--- src/rtl/sorted_stream_reader.sv ---
// Drains a sorted sample buffer from RAM addresses 0..numSamples-1 into a valid/ready stream.
// Optional ordering monitor enabled by defining SORTED_STREAM_ORDER_CHECK_EN.
module sorted_stream_reader #(
  parameter int DATA_WIDTH     = 32,
  parameter int MEM_ADDR_WIDTH = 16
) (
  input  logic                      clk,
  input  logic                      rst,
  input  logic                      start,
  input  logic [MEM_ADDR_WIDTH:0]   numSamples,
  output logic                      rdEn,
  output logic [MEM_ADDR_WIDTH-1:0] rdAddr,
  input  logic [DATA_WIDTH-1:0]     rdData,
  output logic [DATA_WIDTH-1:0]     outData,
  output logic                      outValid,
  input  logic                      outReady,
  output logic                      outLast,
  output logic                      busy,
  output logic                      done,
  output logic                      orderError
);

  localparam int AW    = MEM_ADDR_WIDTH;
  localparam int CW    = MEM_ADDR_WIDTH + 1;
  localparam int DEPTH = 3;
  localparam logic [CW-1:0] MAX_N = CW'(1) << AW;

  typedef enum logic [1:0] {IDLE, READ, DRAIN} state_t;

  state_t                             state_q, state_d;
  logic [1:0]                         vld_pipe;  // [0] read issued this cycle, [1] rdData valid this cycle
  logic [DEPTH-1:0][DATA_WIDTH-1:0]   buf_q, buf_d;
  logic [1:0]                         occ_q, occ_d, wr_idx;
  logic [CW-1:0]                      num_q, issue_q, issue_d, sent_q, sent_d;
  logic [AW-1:0]                      addr_q, addr_d;
  logic                               valid_q, last_q, last_d, busy_q, done_q;
  logic                               start_ok, push, pop, last_hs, issue, space;

  assign start_ok = start && (numSamples != '0) && (numSamples <= MAX_N);
  assign push     = vld_pipe[1];
  assign pop      = valid_q && outReady;
  assign last_hs  = pop && last_q;

  always_ff @(posedge clk or posedge rst) begin
    if (rst) state_q <= IDLE;
    else     state_q <= state_d;
  end

  always_comb begin
    state_d = state_q;
    case (state_q)
      IDLE:    if (start_ok)           state_d = READ;
      READ:    if (issue_q == num_q)   state_d = DRAIN;
      DRAIN:   if (last_hs)            state_d = IDLE;
      default:                         state_d = IDLE;
    endcase
  end

  always_comb begin
    occ_d  = occ_q + 2'(push) - 2'(pop);
    wr_idx = occ_q - 2'(pop);
    buf_d  = buf_q;
    if (pop)
      for (int i = 0; i < DEPTH-1; i++) buf_d[i] = buf_q[i+1];
    if (push)
      for (int i = 0; i < DEPTH; i++)
        if (wr_idx == 2'(i)) buf_d[i] = rdData;

    // Reserve a slot for every read already issued so the buffer cannot overflow.
    space   = (3'(occ_d) + 3'(vld_pipe[0])) < 3'(DEPTH);
    issue   = 1'b0;
    addr_d  = addr_q;
    issue_d = issue_q;
    sent_d  = pop ? sent_q + CW'(1) : sent_q;
    case (state_q)
      IDLE: if (start_ok) begin
        issue   = 1'b1;
        addr_d  = '0;
        issue_d = CW'(1);
        sent_d  = '0;
      end
      READ: if ((issue_q != num_q) && space) begin
        issue   = 1'b1;
        addr_d  = issue_q[AW-1:0];
        issue_d = issue_q + CW'(1);
      end
      default: ;
    endcase
    last_d = (occ_d != 2'd0) && (sent_d == num_q - CW'(1));
  end

  always_ff @(posedge clk or posedge rst) begin
    if (rst) begin
      vld_pipe <= '0;
      buf_q    <= '0;
      occ_q    <= '0;
      num_q    <= '0;
      issue_q  <= '0;
      sent_q   <= '0;
      addr_q   <= '0;
      valid_q  <= 1'b0;
      last_q   <= 1'b0;
      busy_q   <= 1'b0;
      done_q   <= 1'b0;
    end else begin
      vld_pipe <= {vld_pipe[0], issue};
      buf_q    <= buf_d;
      occ_q    <= occ_d;
      if (state_q == IDLE && start_ok) num_q <= numSamples;
      issue_q  <= issue_d;
      sent_q   <= sent_d;
      addr_q   <= addr_d;
      valid_q  <= occ_d != 2'd0;
      last_q   <= last_d;
      busy_q   <= state_d != IDLE;
      done_q   <= (state_q == DRAIN) && last_hs;
    end
  end

  assign rdEn     = vld_pipe[0];
  assign rdAddr   = addr_q;
  assign outData  = buf_q[0];
  assign outValid = valid_q;
  assign outLast  = last_q;
  assign busy     = busy_q;
  assign done     = done_q;

`ifdef SORTED_STREAM_ORDER_CHECK_EN
  logic [DATA_WIDTH-1:0] prev_q;
  logic                  have_prev_q, err_q;

  always_ff @(posedge clk or posedge rst) begin
    if (rst) begin
      prev_q      <= '0;
      have_prev_q <= 1'b0;
      err_q       <= 1'b0;
    end else if (state_q == IDLE && start_ok) begin
      have_prev_q <= 1'b0;
      err_q       <= 1'b0;
    end else if (pop) begin
      if (have_prev_q && (buf_q[0] < prev_q)) err_q <= 1'b1;
      prev_q      <= buf_q[0];
      have_prev_q <= 1'b1;
    end
  end

  assign orderError = err_q;
`else
  assign orderError = 1'b0;
`endif

endmodule

--- config.mk ---
export PLATFORM = ihp-sg13g2
export DESIGN_NAME = sorted_stream_reader
export DESIGN_NICKNAME = d
export VERILOG_FILES = /design/src/rtl/sorted_stream_reader.sv
export SDC_FILE = /design/constraint.sdc
export NUM_CORES = 1
export LEC_CHECK = 0
export BUFFER_PORTS_ARGS = -buffer_cell sg13g2_buf_2
export CORE_MARGIN = 35
export CORE_UTILIZATION = 40
export CTS_CLUSTER_DIAMETER = 150
export DETAILED_ROUTE_END_ITERATION = 10
export GPL_TIMING_DRIVEN = 0
export PLACE_DENSITY = 0.66
export SLEW_MARGIN = 0
export SYNTH_ARGS = -nofsm -noshare
export SYNTH_HDL_FRONTEND = slang
export SYNTH_SLANG_ARGS = --single-unit
--- constraint.sdc ---
create_clock -name clk -period 3.95 [get_ports clk]
set_clock_uncertainty 0.05 [all_clocks]
set_input_delay 0.395 -clock clk [delete_from_list [all_inputs] [get_ports clk]]
set_output_delay 0.395 -clock clk [all_outputs]
set_load 0.005 [all_outputs]
--- ihp-sg13g2_excerpts/config.mk ---
# From ihp-sg13g2/config.mk (excerpt)
# A value set with ?= is a default, which the design's own settings replace.
export DONT_USE_CELLS += \
sg13g2_lgcp_1 \
sg13g2_sighold \
sg13g2_slgcp_1 \
sg13g2_dfrbp_2
export IO_PLACER_V ?= Metal2
export IO_PLACER_H ?= Metal3
export MIN_ROUTING_LAYER    ?= Metal2
export MAX_ROUTING_LAYER    ?= Metal5
--- ihp-sg13g2_excerpts/tech.lef ---
# From ihp-sg13g2/lef/sg13g2_tech.lef (excerpt)
LAYER Metal2
  TYPE ROUTING ;
  DIRECTION VERTICAL ;
  PITCH 0.48 ;
  WIDTH 0.20 ;
END Metal2
LAYER Metal3
  TYPE ROUTING ;
  DIRECTION HORIZONTAL ;
  PITCH 0.42 ;
  WIDTH 0.20 ;
END Metal3
LAYER Metal4
  TYPE ROUTING ;
  DIRECTION VERTICAL ;
  PITCH 0.48 ;
  WIDTH 0.20 ;
END Metal4
LAYER Metal5
  TYPE ROUTING ;
  DIRECTION HORIZONTAL ;
  PITCH 0.42 ;
  WIDTH 0.20 ;
END Metal5
# From ihp-sg13g2/lef/sg13g2_stdcell.lef (excerpt)
SITE CoreSite
  CLASS CORE ;
  SIZE 0.48 BY 3.78 ;
END CoreSite
--- ihp-sg13g2_excerpts/setRC.tcl ---
# From ihp-sg13g2/setRC.tcl (excerpt)
# kohm/um and pF/um, for estimates until the routed wires are extracted.
set_layer_rc -layer Metal2 -resistance 2.53519E-03 -capacitance 1.69121E-04
set_layer_rc -layer Metal3 -resistance 1.54329E-03 -capacitance 1.82832E-04
set_layer_rc -layer Metal4 -resistance 6.31424E-04 -capacitance 1.66454E-04
set_layer_rc -layer Metal5 -resistance 6.84051E-04 -capacitance 8.57431E-05
set_wire_rc -signal -resistance 2.07259E-03 -capacitance 1.73072E-04
set_wire_rc -clock -resistance 2.48603E-03 -capacitance 1.44812E-04
--- ihp-sg13g2_excerpts/cells.lib ---
/* Parts of the Liberty data used for synthesis and timing (excerpt, values as in the source).
   Cells: for some kinds of gate, the type with the most total area after synthesis of the first
   run. Some cells of the worst setup path after layout of the first run are included. Delay tables
   are given for some arcs of that path, cut to the rows and columns near its slews and loads. Where
   several tables fit an arc's edges, the slowest sets its delay; tables that set no delay on this
   path are left out. Further tables are examples, with their first few index points only.
   Everything else is left out. */
/* ihp-sg13g2/lib/sg13g2_stdcell_typ_1p20V_25C.lib */
library (sg13g2_stdcell_typ_1p20V_25C) {
  delay_model : table_lookup;
  capacitive_load_unit (1,pf);
  leakage_power_unit : "1pW";
  time_unit : "1ns";
  voltage_unit : "1V";
  input_threshold_pct_fall : 50;
  input_threshold_pct_rise : 50;
  nom_temperature : 25;
  nom_voltage : 1.2;
  output_threshold_pct_fall : 50;
  output_threshold_pct_rise : 50;
  slew_lower_threshold_pct_fall : 20;
  slew_lower_threshold_pct_rise : 20;
  slew_upper_threshold_pct_fall : 80;
  slew_upper_threshold_pct_rise : 80;
  operating_conditions (sg13g2_stdcell_typ_1p20V_25C) {
    process : 1;
    temperature : 25;
    voltage : 1.2;
  }
  lu_table_template (TIMING_DELAY_7x7ds1) {
    variable_1 : input_net_transition;
    variable_2 : total_output_net_capacitance;
  }
  power_lut_template (passive_POWER_7x1ds1) {
    variable_1 : input_transition_time;
  }
  cell (sg13g2_a21oi_1) {
    area : 9.072;
    cell_leakage_power : 114.477;
    pin (Y) {
      direction : "output";
      function : "!((A1*A2)+B1)";
    }
    pin (A1) {
      direction : "input";
      capacitance : 0.00301392;
    }
    pin (A2) {
      direction : "input";
      capacitance : 0.00304949;
    }
    pin (B1) {
      direction : "input";
      capacitance : 0.00287829;
    }
  }
  cell (sg13g2_and2_1) {
    area : 9.072;
    cell_leakage_power : 137.61;
    pin (X) {
      direction : "output";
      function : "(A*B)";
    }
    pin (A) {
      direction : "input";
      capacitance : 0.00254256;
    }
    pin (B) {
      direction : "input";
      capacitance : 0.00253612;
    }
  }
  cell (sg13g2_and4_1) {
    area : 14.5152;
    pin (X) {
      direction : "output";
      function : "(A*B*C*D)";
      timing () {
        related_pin : "D";
        timing_sense : positive_unate;
        timing_type : combinational;
        cell_rise (TIMING_DELAY_7x7ds1) {
          index_1 ("0.0966, 0.174");
          index_2 ("0.001, 0.0234");
          values ( \
            "0.167619, 0.250848", \
            "0.188147, 0.272422" \
          );
        }
      }
    }
    pin (A) {
      direction : "input";
      capacitance : 0.00236977;
    }
    pin (B) {
      direction : "input";
      capacitance : 0.00249579;
    }
    pin (C) {
      direction : "input";
      capacitance : 0.00249119;
    }
    pin (D) {
      direction : "input";
      capacitance : 0.00249915;
    }
  }
  cell (sg13g2_buf_1) {
    area : 7.2576;
    pin (X) {
      direction : "output";
      function : "A";
      timing () {
        related_pin : "A";
        timing_sense : positive_unate;
        timing_type : combinational;
        cell_rise (TIMING_DELAY_7x7ds1) {
          index_1 ("0.0186, 0.0966, 0.174, 0.3294");
          index_2 ("0.001, 0.0234, 0.039, 0.0648");
          values ( \
            "0.0497009, 0.115315, 0.158891, 0.230819", \
            "0.0829743, 0.149228, 0.192875, 0.26469", \
            "0.103788, 0.170779, 0.214343, 0.286279", \
            "0.132908, 0.202704, 0.246186, 0.317797" \
          );
        }
      }
    }
    pin (A) {
      direction : "input";
      capacitance : 0.00226339;
    }
  }
  cell (sg13g2_dfrbpq_1) {
    area : 48.9888;
    cell_leakage_power : 510.516;
    pin (Q) {
      direction : "output";
      function : "IQ";
    }
    pin (CLK) {
      direction : "input";
      capacitance : 0.00276968;
      internal_power () {
        rise_power (passive_POWER_7x1ds1) {
          index_1 ("0.0186, 0.0966, 0.174");
          values ( \
            "0.0110468, 0.0106605, 0.0106869" \
          );
        }
      }
    }
    pin (D) {
      direction : "input";
      capacitance : 0.00141962;
    }
    pin (RESET_B) {
      direction : "input";
      capacitance : 0.00508666;
    }
    ff (IQ,IQN) {
      clear : "RESET_B'";
      clocked_on : "CLK";
      next_state : "D";
    }
  }
  cell (sg13g2_mux2_1) {
    area : 18.144;
    cell_leakage_power : 246.339;
    pin (X) {
      direction : "output";
      function : "(!S*A0)+(S*A1)";
      timing () {
        related_pin : "S";
        timing_sense : positive_unate;
        timing_type : combinational;
        when : "(!A0 * A1)";
        cell_rise (TIMING_DELAY_7x7ds1) {
          index_1 ("0.0186, 0.0966");
          index_2 ("0.001, 0.0234");
          values ( \
            "0.0808728, 0.150152", \
            "0.113414, 0.183284" \
          );
        }
      }
    }
    pin (A0) {
      direction : "input";
      capacitance : 0.00278055;
    }
    pin (A1) {
      direction : "input";
      capacitance : 0.00288461;
    }
    pin (S) {
      direction : "input";
      capacitance : 0.00505031;
    }
  }
  cell (sg13g2_nor2_1) {
    area : 7.2576;
    cell_leakage_power : 82.9235;
    pin (Y) {
      direction : "output";
      function : "!(A+B)";
      timing () {
        related_pin : "A";
        timing_sense : negative_unate;
        timing_type : combinational;
        cell_fall (TIMING_DELAY_7x7ds1) {
          index_1 ("0.174, 0.3294, 0.6408");
          index_2 ("0.001, 0.0234");
          values ( \
            "0.0665129, 0.158645", \
            "0.0866908, 0.21205", \
            "0.113926, 0.290583" \
          );
        }
      }
    }
    pin (A) {
      direction : "input";
      capacitance : 0.00304068;
    }
    pin (B) {
      direction : "input";
      capacitance : 0.00291906;
    }
  }
  cell (sg13g2_nor4_1) {
    area : 10.8864;
    pin (Y) {
      direction : "output";
      function : "!(A+B+C+D)";
      timing () {
        related_pin : "B";
        timing_sense : negative_unate;
        timing_type : combinational;
        cell_rise (TIMING_DELAY_7x7ds1) {
          index_1 ("0.0186, 0.0966");
          index_2 ("0.001, 0.0234");
          values ( \
            "0.110973, 0.377816", \
            "0.136035, 0.404107" \
          );
        }
      }
    }
    pin (A) {
      direction : "input";
      capacitance : 0.00298675;
    }
    pin (B) {
      direction : "input";
      capacitance : 0.003003;
    }
    pin (C) {
      direction : "input";
      capacitance : 0.00297233;
    }
    pin (D) {
      direction : "input";
      capacitance : 0.00283259;
    }
  }
}
Use of the excerpt's cells after synthesis of the first run.
Cells by type: dfrbpq_1 (count 173, area 8475.1 um^2); a21oi_1 (count 141, area 1279.2 um^2); mux2_1 (count 46, area 834.6 um^2); nor2_1 (count 106, area 769.3 um^2); and2_1 (count 76, area 689.5 um^2); buf_1 (count 91, area 660.4 um^2); nor4_1 (count 12, area 130.6 um^2); and4_1 (count 6, area 87.1 um^2); types not in the excerpt (29) (count 331, area 3708.5 um^2); all cells (count 982, area 16634.3 um^2).

Slew, load and delay along the final worst setup path of the first run. Extracted parasitics: loads include the wires, and delays are computed at the effective capacitance, not at the whole load.

Kind: input to register. Arrival at the input port: 0.3950 ns.

Arcs: buf_2 (arc A -> X, edge in and out fall -> fall, input wire delay 0.0001 ns, input slew 0.0003 ns, load capacitance 0.0167 pF, arc delay 0.0734 ns, arrival at the output 0.4685 ns); nor4_1 (arc B -> Y, edge in and out fall -> rise, input wire delay 0.0001 ns, input slew 0.0369 ns, load capacitance 0.0043 pF, arc delay 0.1562 ns, arrival at the output 0.6248 ns); and4_1 (arc D -> X, edge in and out rise -> rise, input wire delay 0.0000 ns, input slew 0.1324 ns, load capacitance 0.0046 pF, arc delay 0.1904 ns, arrival at the output 0.8152 ns); buf_1 (arc A -> X, edge in and out rise -> rise, input wire delay 0.0000 ns, input slew 0.0452 ns, load capacitance 0.0210 pF, arc delay 0.1198 ns, arrival at the output 0.9350 ns); mux2_1 (arc S -> X, edge in and out rise -> rise, input wire delay 0.0001 ns, input slew 0.0930 ns, load capacitance 0.0044 pF, arc delay 0.1226 ns, arrival at the output 1.0578 ns); buf_2 (arc A -> X, edge in and out rise -> rise, input wire delay 0.0000 ns, input slew 0.0368 ns, load capacitance 0.0360 pF, arc delay 0.1181 ns, arrival at the output 1.1759 ns); buf_4 (arc A -> X, edge in and out rise -> rise, input wire delay 0.0008 ns, input slew 0.0825 ns, load capacitance 0.0208 pF, arc delay 0.1213 ns, arrival at the output 1.2980 ns); buf_1 (arc A -> X, edge in and out rise -> rise, input wire delay 0.0001 ns, input slew 0.0390 ns, load capacitance 0.0591 pF, arc delay 0.2233 ns, arrival at the output 1.5214 ns); buf_8 (arc A -> X, edge in and out rise -> rise, input wire delay 0.0004 ns, input slew 0.2449 ns, load capacitance 0.0202 pF, arc delay 0.1425 ns, arrival at the output 1.6643 ns); buf_1 (arc A -> X, edge in and out rise -> rise, input wire delay 0.0002 ns, input slew 0.0340 ns, load capacitance 0.0492 pF, arc delay 0.1936 ns, arrival at the output 1.8580 ns); buf_1 (arc A -> X, edge in and out rise -> rise, input wire delay 0.0008 ns, input slew 0.2049 ns, load capacitance 0.0300 pF, arc delay 0.1952 ns, arrival at the output 2.0539 ns); buf_1 (arc A -> X, edge in and out rise -> rise, input wire delay 0.0001 ns, input slew 0.1287 ns, load capacitance 0.0645 pF, arc delay 0.2715 ns, arrival at the output 2.3255 ns); nor2_1 (arc A -> Y, edge in and out rise -> fall, input wire delay 0.0006 ns, input slew 0.2665 ns, load capacitance 0.0045 pF, arc delay 0.0961 ns, arrival at the output 2.4222 ns).

Data arrival time: 2.4223 ns. Required time: 4.1404 ns. Path slack: 1.7181 ns.

==> results.yml, run 1 <==
hold_path:
  hold_path_startpoint: "numSamples[11]"
  min-delay-path-class: "in2reg"
  timing.hold.worst_path_depth: 3
  hold_end: "num_q[11]"
timing:
  fmax_ghz: 0.448
  finalHoldViolations: 0
  finalSetupViolCount: 0
  max_slew.worst_pin.slew_ns: 0.284
  slew_headroom_pct: 88.7
  final_worst_path_period_share_pct: 56.5
  drv_slew: 0
  fanout_violations: 1
  timing.setup.tns_ns: 0
  final_critical_path_setup_slack_ns: 1.72
  rsz0062_at_grt: "false"
  period_needed_ns: 2.23
floorplan:
  floorplan.die.width_um: 274
  design.die.area_um2: 75000
  placeableCoreArea_um2: 40800
  floorplan.rows: 53
  die_height_um: 274
  ioPinCount: 107
  number_of_well_taps: 0
  effective_utilization_at_floorplan_pct: 40.8
cells_and_area:
  design.final.nets: 1270
  most-common-layout-cells: "sg13g2_dfrbpq_1, sg13g2_buf_1, sg13g2_a21oi_1"
  diodes: 0
  filler_cell_count: 2333
  area.growth.synth_to_final_pct: 18.6
  share_of_post_route_cells_with_drive_strength_above_1_pct: 15.7
  most_frequent_standard_cell_in_the_layout_excluding_fill_and_tap_cells: "sg13g2_dfrbpq_1"
  seq_area_um2: 8480
  final_design_area_no_fill_um2: 19700
  multiInputGateArea_um2: 6860
run_status:
  violations: "fanout limit"
  outcome: "complete, but fails checks"
global_routing:
  grt_start_max_net_pins: 17
  overflow: 0
  grt_use_total_pct: 6.40
  antenna_found_initial: 0
  grt_pass1_vias: 7727
  grt_first_pass_wirelength_um: 56100
place:
  dpl_cell_area_um2: 18200
  numPortBuffers: 105
  gp_routability_congestion: 0.545
  place_hpwl_um: 28700
  pre_cts_ws_ns: 1.36
clocking:
  count_of_h_tree_levels_built_during_cts: 5
  clkSlewWorstSetupHoldPaths_ns: 0.03
  worst_skew_pair.late_latency_ns: 0.37
  max-clock-path-buffers: 3
  clock_tree_from_tritoncts: "built"
  hold_buffers: 0
  clock_root_buffer: "sg13g2_buf_8"
  postCtsResizedCells: 0
  cts_setup_buffers: 0
  cts_buffers: 49
  tritoncts_num_sinks: 173
worst_setup_path:
  crit_fanout: 8
  timing.rr.start: "state_q[0]"
  r2r_setup_slk_ns: 1.73
  timing.reg2reg.worst_path_depth: 12
  worstSetupEndpointType: "flop"
  critical_path.reg2reg.endpoint: "issue_q[12]"
  timing.critical_path.arrival_ns: 2.42
  critPathKind: "in2reg"
  cp.required_ns: 4.14
  cp-start-kind: "input port"
routing:
  postRouteWirelength_um: 36600
  first_iter_violations: 298
  drc: 0
  via_count: 7408
  drt.antenna.violating_nets: 0
  post_drt_via_cell_ratio: 6.03
  detail_route.wl_per_cell_um: 29.8
  drt_first_pass_iters: 4
logic_synthesis:
  mappedNetlistArea_um2: 16600
  mean_post_synth_cell_area_um2: 16.9
  yosys_warnings: 1
  post_synth_main_area_contributors: "sg13g2_dfrbpq_1, sg13g2_a21oi_1, sg13g2_mux2_1"
  synth_top_cell_by_area: "sg13g2_dfrbpq_1"
  postSynthCellCount: 982
  ys_seq_area_share_pct: 50.9
  ys_ff_latch: 173
  synth_top_cell_area_share_pct: 50.9
  synth_cell_type_count: 37
  mappedNetlistNets: 1035
job:
  max-cap-violations: 0
pwr:
  powerDensity_nw_per_um2: 382
  power_leakage_nw: 1450
  peak_ir_drop_on_the_vdd_network_mv: 6.20
  power.total_mw: 7.54
[routing by layer]
layer,up-vias,GRT usage (%),routed length (um)
Metal4,0,0.00560,605
Metal1,3920,-,-
Metal2,3381,15.2,19100
Metal3,107,10.8,17000
Metal5,-,0,0
[worst max path at each step]
stage | from | end | slack [ns]
after floorplan | rst | buf_q[32] | 0.36
after detailed placement | numSamples[2] | num_q[2] | 1.36
after global placement | rst | outData[22] | -1.01
after CTS | num_q[3] | rdAddr[1] | 1.74
after global routing | state_q[1] | issue_q[12] | 1.53
final | numSamples[2] | issue_q[12] | 1.72
[critical path: stages]
cell and delay [ns]:
sg13g2_buf_2 0.07, sg13g2_nor4_1 0.16, sg13g2_and4_1 0.19, sg13g2_buf_1 0.12
sg13g2_mux2_1 0.12, sg13g2_buf_2 0.12, sg13g2_buf_4 0.12, sg13g2_buf_1 0.22
sg13g2_buf_8 0.14, sg13g2_buf_1 0.19, sg13g2_buf_1 0.20, sg13g2_buf_1 0.27
sg13g2_nor2_1 0.10
[layout make-up]
type	count	area share, %
Inverter	19	0.524
Multi-Input combinational cell	668	34.8
Tie cell	1	0.0368
Clock buffer	49	7.62
Timing Repair Buffer	184	7.73
Buffer	121	6.01
Sequential cell	173	42.9
Clock inverter	13	0.359
[synthesized netlist by cell type]
library cell and number:
sg13g2_mux2_1 46, sg13g2_nor4_1 12, sg13g2_or2_2 1, sg13g2_nand3b_1 7
sg13g2_nor2_1 106, sg13g2_nor3_1 12, sg13g2_xor2_1 29, sg13g2_buf_1 91
sg13g2_o21ai_1 43, sg13g2_nor2b_1 4, sg13g2_mux2_2 3, sg13g2_buf_4 4
sg13g2_nand2_1 59, sg13g2_a21o_1 7, sg13g2_a21oi_1 141, sg13g2_xnor2_1 35
sg13g2_nor4_2 2, sg13g2_mux4_1 1, sg13g2_or2_1 3, sg13g2_nand2b_1 6
sg13g2_buf_16 2, sg13g2_or3_1 4, sg13g2_tielo 1, sg13g2_a22oi_1 4
sg13g2_nand4_1 20, sg13g2_buf_2 13, sg13g2_and3_1 7, sg13g2_inv_1 19
sg13g2_nand3_1 24, sg13g2_nor3_2 2, sg13g2_and2_1 76, sg13g2_dfrbpq_1 173
sg13g2_buf_8 11, sg13g2_a221oi_1 6, sg13g2_or4_1 1, sg13g2_or3_2 1
sg13g2_and4_1 6
[flip-flops by register name, indices dropped and copies added (netlist names)]
register  cells
buf_q        64
busy          1
done          1
issue_q      17
num_q        17
occ_q         2
outData      32
outLast       1
outValid      1
rdAddr       16
sent_q       17
state_q       2
vld_pipe      2
[per-stage QoR]
stage / hold slack, ns / std cells / utilization, %
global route: 0.125 / 1228 / 48.4
floorplan: 0.181 / 982 / -
global placement: 0.200 / 1087 / 43.1
CTS: 0.130 / 1228 / 48.4
detailed placement: 0.197 / 1166 / 44.5
finish: 0.154 / 1228 / 48.4
[where the power goes]
group	switching (mW)	internal (mW)
Combinational	1.12	1.06
Sequential	0.222	3.34
Clock	0.582	1.21
[cells by family after synthesis]
logic type / count (synthesis) / synth area share, %
simple gates: 353 / 18.7
compound gates: 201 / 11.4
flops: 173 / 50.9
buf+inv: 140 / 7.76
xor+xnor: 64 / 5.58
mux: 50 / 5.61
other cells: 1 / 0.0436
No activity file was read; power rests on OpenSTA's default activity.
==> inputs of run 2 (changes only) <==
--- a/config.mk
+++ b/config.mk
@@ -5,13 +5,14 @@
 export SDC_FILE = /design/constraint.sdc
 export NUM_CORES = 1
 export LEC_CHECK = 0
+export ABC_AREA = 1
 export BUFFER_PORTS_ARGS = -buffer_cell sg13g2_buf_2
 export CORE_MARGIN = 35
 export CORE_UTILIZATION = 40
 export CTS_CLUSTER_DIAMETER = 150
 export DETAILED_ROUTE_END_ITERATION = 10
 export GPL_TIMING_DRIVEN = 0
-export PLACE_DENSITY = 0.66
+export PLACE_DENSITY = 0.69
 export SLEW_MARGIN = 0
 export SYNTH_ARGS = -nofsm -noshare
 export SYNTH_HDL_FRONTEND = slang
==> constraint.sdc (replaced) <==
create_clock -name clk -period 1.8 [get_ports clk]
set_clock_uncertainty 0.05 [all_clocks]
set_input_delay 0.18 -clock clk [delete_from_list [all_inputs] [get_ports clk]]
set_output_delay 0.18 -clock clk [all_outputs]
set_load 0.005 [all_outputs]
==> results.yml, run 2 <==
cells_and_area:
  final_design_area_no_fill_um2: 21100
  diodes: 0
  biggest_register: "buf_q"
  filler_cell_count: 1985
  share_of_post_route_cells_with_drive_strength_above_1_pct: 22.2
  design.final.nets: 1427
  finish.utilization_pct: 55.8
  most-common-layout-cells: "sg13g2_inv_1, sg13g2_dfrbpq_1, sg13g2_buf_1"
  multiInputGateArea_um2: 5620
  most_frequent_standard_cell_in_the_layout_excluding_fill_and_tap_cells: "sg13g2_inv_1"
  final_cells: 1385
  seq_area_um2: 8480
  area.growth.synth_to_final_pct: 36.2
  flip_flop_count_of_the_largest_register_all_copies_and_words_added: 64
place:
  dpl_cell_area_um2: 17000
  placed_instances: 1208
  place_hpwl_um: 26400
  gp_routability_congestion: 0.527
  pre_cts_ws_ns: -0.671
  numPortBuffers: 105
worst_setup_path:
  critical_path.reg2reg.endpoint: "outLast"
  crit_chain: "nor2_2 -> nand3_1 -> nand2b_2 -> nor2_2 -> nand4_1 -> nand2b_1 -> nand2b_2 -> nor2_2 -> nand3_1 -> nor2_2 -> xnor2_1 -> nand2b_1 -> nand3_1 -> nor3_2"
  worstSetupEndpointType: "flop"
  max_stage_delay_cell_worst_path: "sg13g2_dfrbpq_2"
  critical_path.top_delay_family: "simple AND/OR/NAND/NOR gates"
  timing.reg2reg.worst_path_depth: 14
  cp-start-kind: "flop"
  critPathKind: "reg2reg"
  critical_path_depth: 14
  timing.critical_path.arrival_ns: 2.21
  timing.rr.start: "num_q[1]"
  crit_fanout: 4
  worst_setup_path_endpoint: "outLast"
  crit_top_cell: "sg13g2_nor2_2"
  cp.required_ns: 1.99
  r2r_setup_slk_ns: -0.22
  critical_path.n_buffers_inverters: 0
  critPathMaxStageDelay_ns: 0.22
  origin_of_the_worst_setup_path: "num_q[1]"
clocking:
  clock_tree_from_tritoncts: "built"
  cts_buffers: 49
  count_of_h_tree_levels_built_during_cts: 5
  clock_root_buffer: "sg13g2_buf_8"
  max-clock-path-buffers: 3
  worst_skew_pair.late_latency_ns: 0.37
  clkSlewWorstSetupHoldPaths_ns: 0.03
  tritoncts_num_sinks: 173
routing:
  postRouteWirelength_um: 37200
  via_count: 8028
  first_iter_violations: 421
  detail_route.wl_per_cell_um: 26.8
  post_drt_via_cell_ratio: 5.80
  drc: 0
  drt.antenna.violating_nets: 0
  drt_first_pass_iters: 5
pwr:
  power.total_mw: 12.1
  powerDensity_nw_per_um2: 573
  peak_ir_drop_on_the_vdd_network_mv: 12.2
  power_leakage_nw: 1230
hold_path:
  min-delay-path-class: "in2reg"
  timing.hold.worst_path_depth: 5
timing:
  fanout_violations: 1
  final.hold.worst_slack_ns: 0.0730
  finalHoldViolations: 0
  drv_slew: 0
  finalSetupViolCount: 23
  rsz0062_at_grt: "true"
  slew_headroom_pct: 88.9
  final_critical_path_setup_slack_ns: -0.223
  fmax_ghz: 0.494
  period_needed_ns: 2.02
  timing.setup.tns_ns: -1.01
  final_worst_path_period_share_pct: 112
  max_slew.worst_pin.slew_ns: 0.277
logic_synthesis:
  yosys_warnings: 1
  postSynthCellCount: 1027
  synth_top_cell_by_area: "sg13g2_dfrbpq_1"
  mappedNetlistArea_um2: 15500
  mean_post_synth_cell_area_um2: 15.1
  ys_dominant_reg_cell: "sg13g2_dfrbpq_1"
  post_synth_main_area_contributors: "sg13g2_dfrbpq_1, sg13g2_o21ai_1, sg13g2_inv_1"
  mappedNetlistNets: 1080
  ys_ff_latch: 173
  yosysMostFrequentCell: "sg13g2_dfrbpq_1"
  synth_top_cell_area_share_pct: 54.7
  synth_cell_type_count: 31
  ys_seq_area_share_pct: 54.7
  synth_common_cells: "sg13g2_dfrbpq_1, sg13g2_inv_1, sg13g2_o21ai_1, sg13g2_nand2_1, sg13g2_buf_1"
global_routing:
  grt_start_max_net_pins: 17
  grt_first_pass_wirelength_um: 55600
  grt_use_total_pct: 6.64
  grt_pass1_vias: 7997
  antenna_found_initial: 0
  overflow: 0
floorplan:
  floorplan.rows: 51
  floorplan.die.width_um: 267
  design.die.area_um2: 71200
  placeableCoreArea_um2: 37800
  die_height_um: 267
  ioPinCount: 107
  effective_utilization_at_floorplan_pct: 40.9
  number_of_well_taps: 0
job:
  max-cap-violations: 0
run_status:
  violations: "fanout limit, setup timing"
  outcome: "complete, but fails checks"
[run 2: timing repair]
action | in CTS | in global routing
resized for setup | 161 | 73
setup buffers | 60 | 38
endpoints found under the setup margin | 132 | 146
hold endpoints to repair | 112 | 0
hold buffers | 48 | 0
pin swaps | 27 | 43
[run 2: worst min path at each step]
stage	from	to	slack, ns
finish	numSamples[16]	num_q[16]	0.07
global route	numSamples[16]	num_q[16]	0.07
CTS	numSamples[16]	num_q[16]	0.05
detailed placement	vld_pipe[0]	vld_pipe[1]	0.16
global placement	vld_pipe[0]	vld_pipe[1]	0.16
floorplan	vld_pipe[0]	vld_pipe[1]	0.16
[run 2: routing by layer]
layer | global-route usage (%) | wire length, um
Metal5 | 0 | 25
Metal4 | 0.0471 | 1500
Metal3 | 10.5 | 15700
Metal2 | 16.7 | 20000
[run 2: where the power goes]
part	internal, mW	total (mW)	switching, mW
Combinational	0.962	2.04	1.07
Sequential	5.93	6.12	0.185
Clock	2.66	3.93	1.27
[run 2: kinds of logic (layout without fill, tap and decap cells)]
family / after synthesis / in the layout / share of synthesized area (%)
AND/OR/NAND/NOR: 331 / 331 / 17.8
AO/OA/AOI/OAI: 227 / 227 / 13.6
other: 1 / 1 / 0.0468
XOR/XNOR: 37 / 37 / 3.47
multiplexers: 2 / 2 / 0.234
flip-flops: 173 / 173 / 54.7
buffers and inverters: 256 / 614 / 10.1
[run 2: worst register-to-register path, delay by kind of cell (launching register included)]
| kind | cells | stage delay, ns |
|---|---|---|
| DFF | 1 | 0.22 |
| and+or+nand+nor | 13 | 1.48 |
| xor gates and xnor gates | 1 | 0.14 |
[run 2: area by class of cell]
class                           count  share of cell area, %
Buffer                             78                   3.69
Multi-Input combinational cell    597                   26.6
Inverter                          173                   4.64
Clock inverter                     13                  0.335
Tie cell                            1                 0.0344
Sequential cell                   173                   40.2
Clock buffer                       49                   7.13
Timing Repair Buffer              301                   17.3
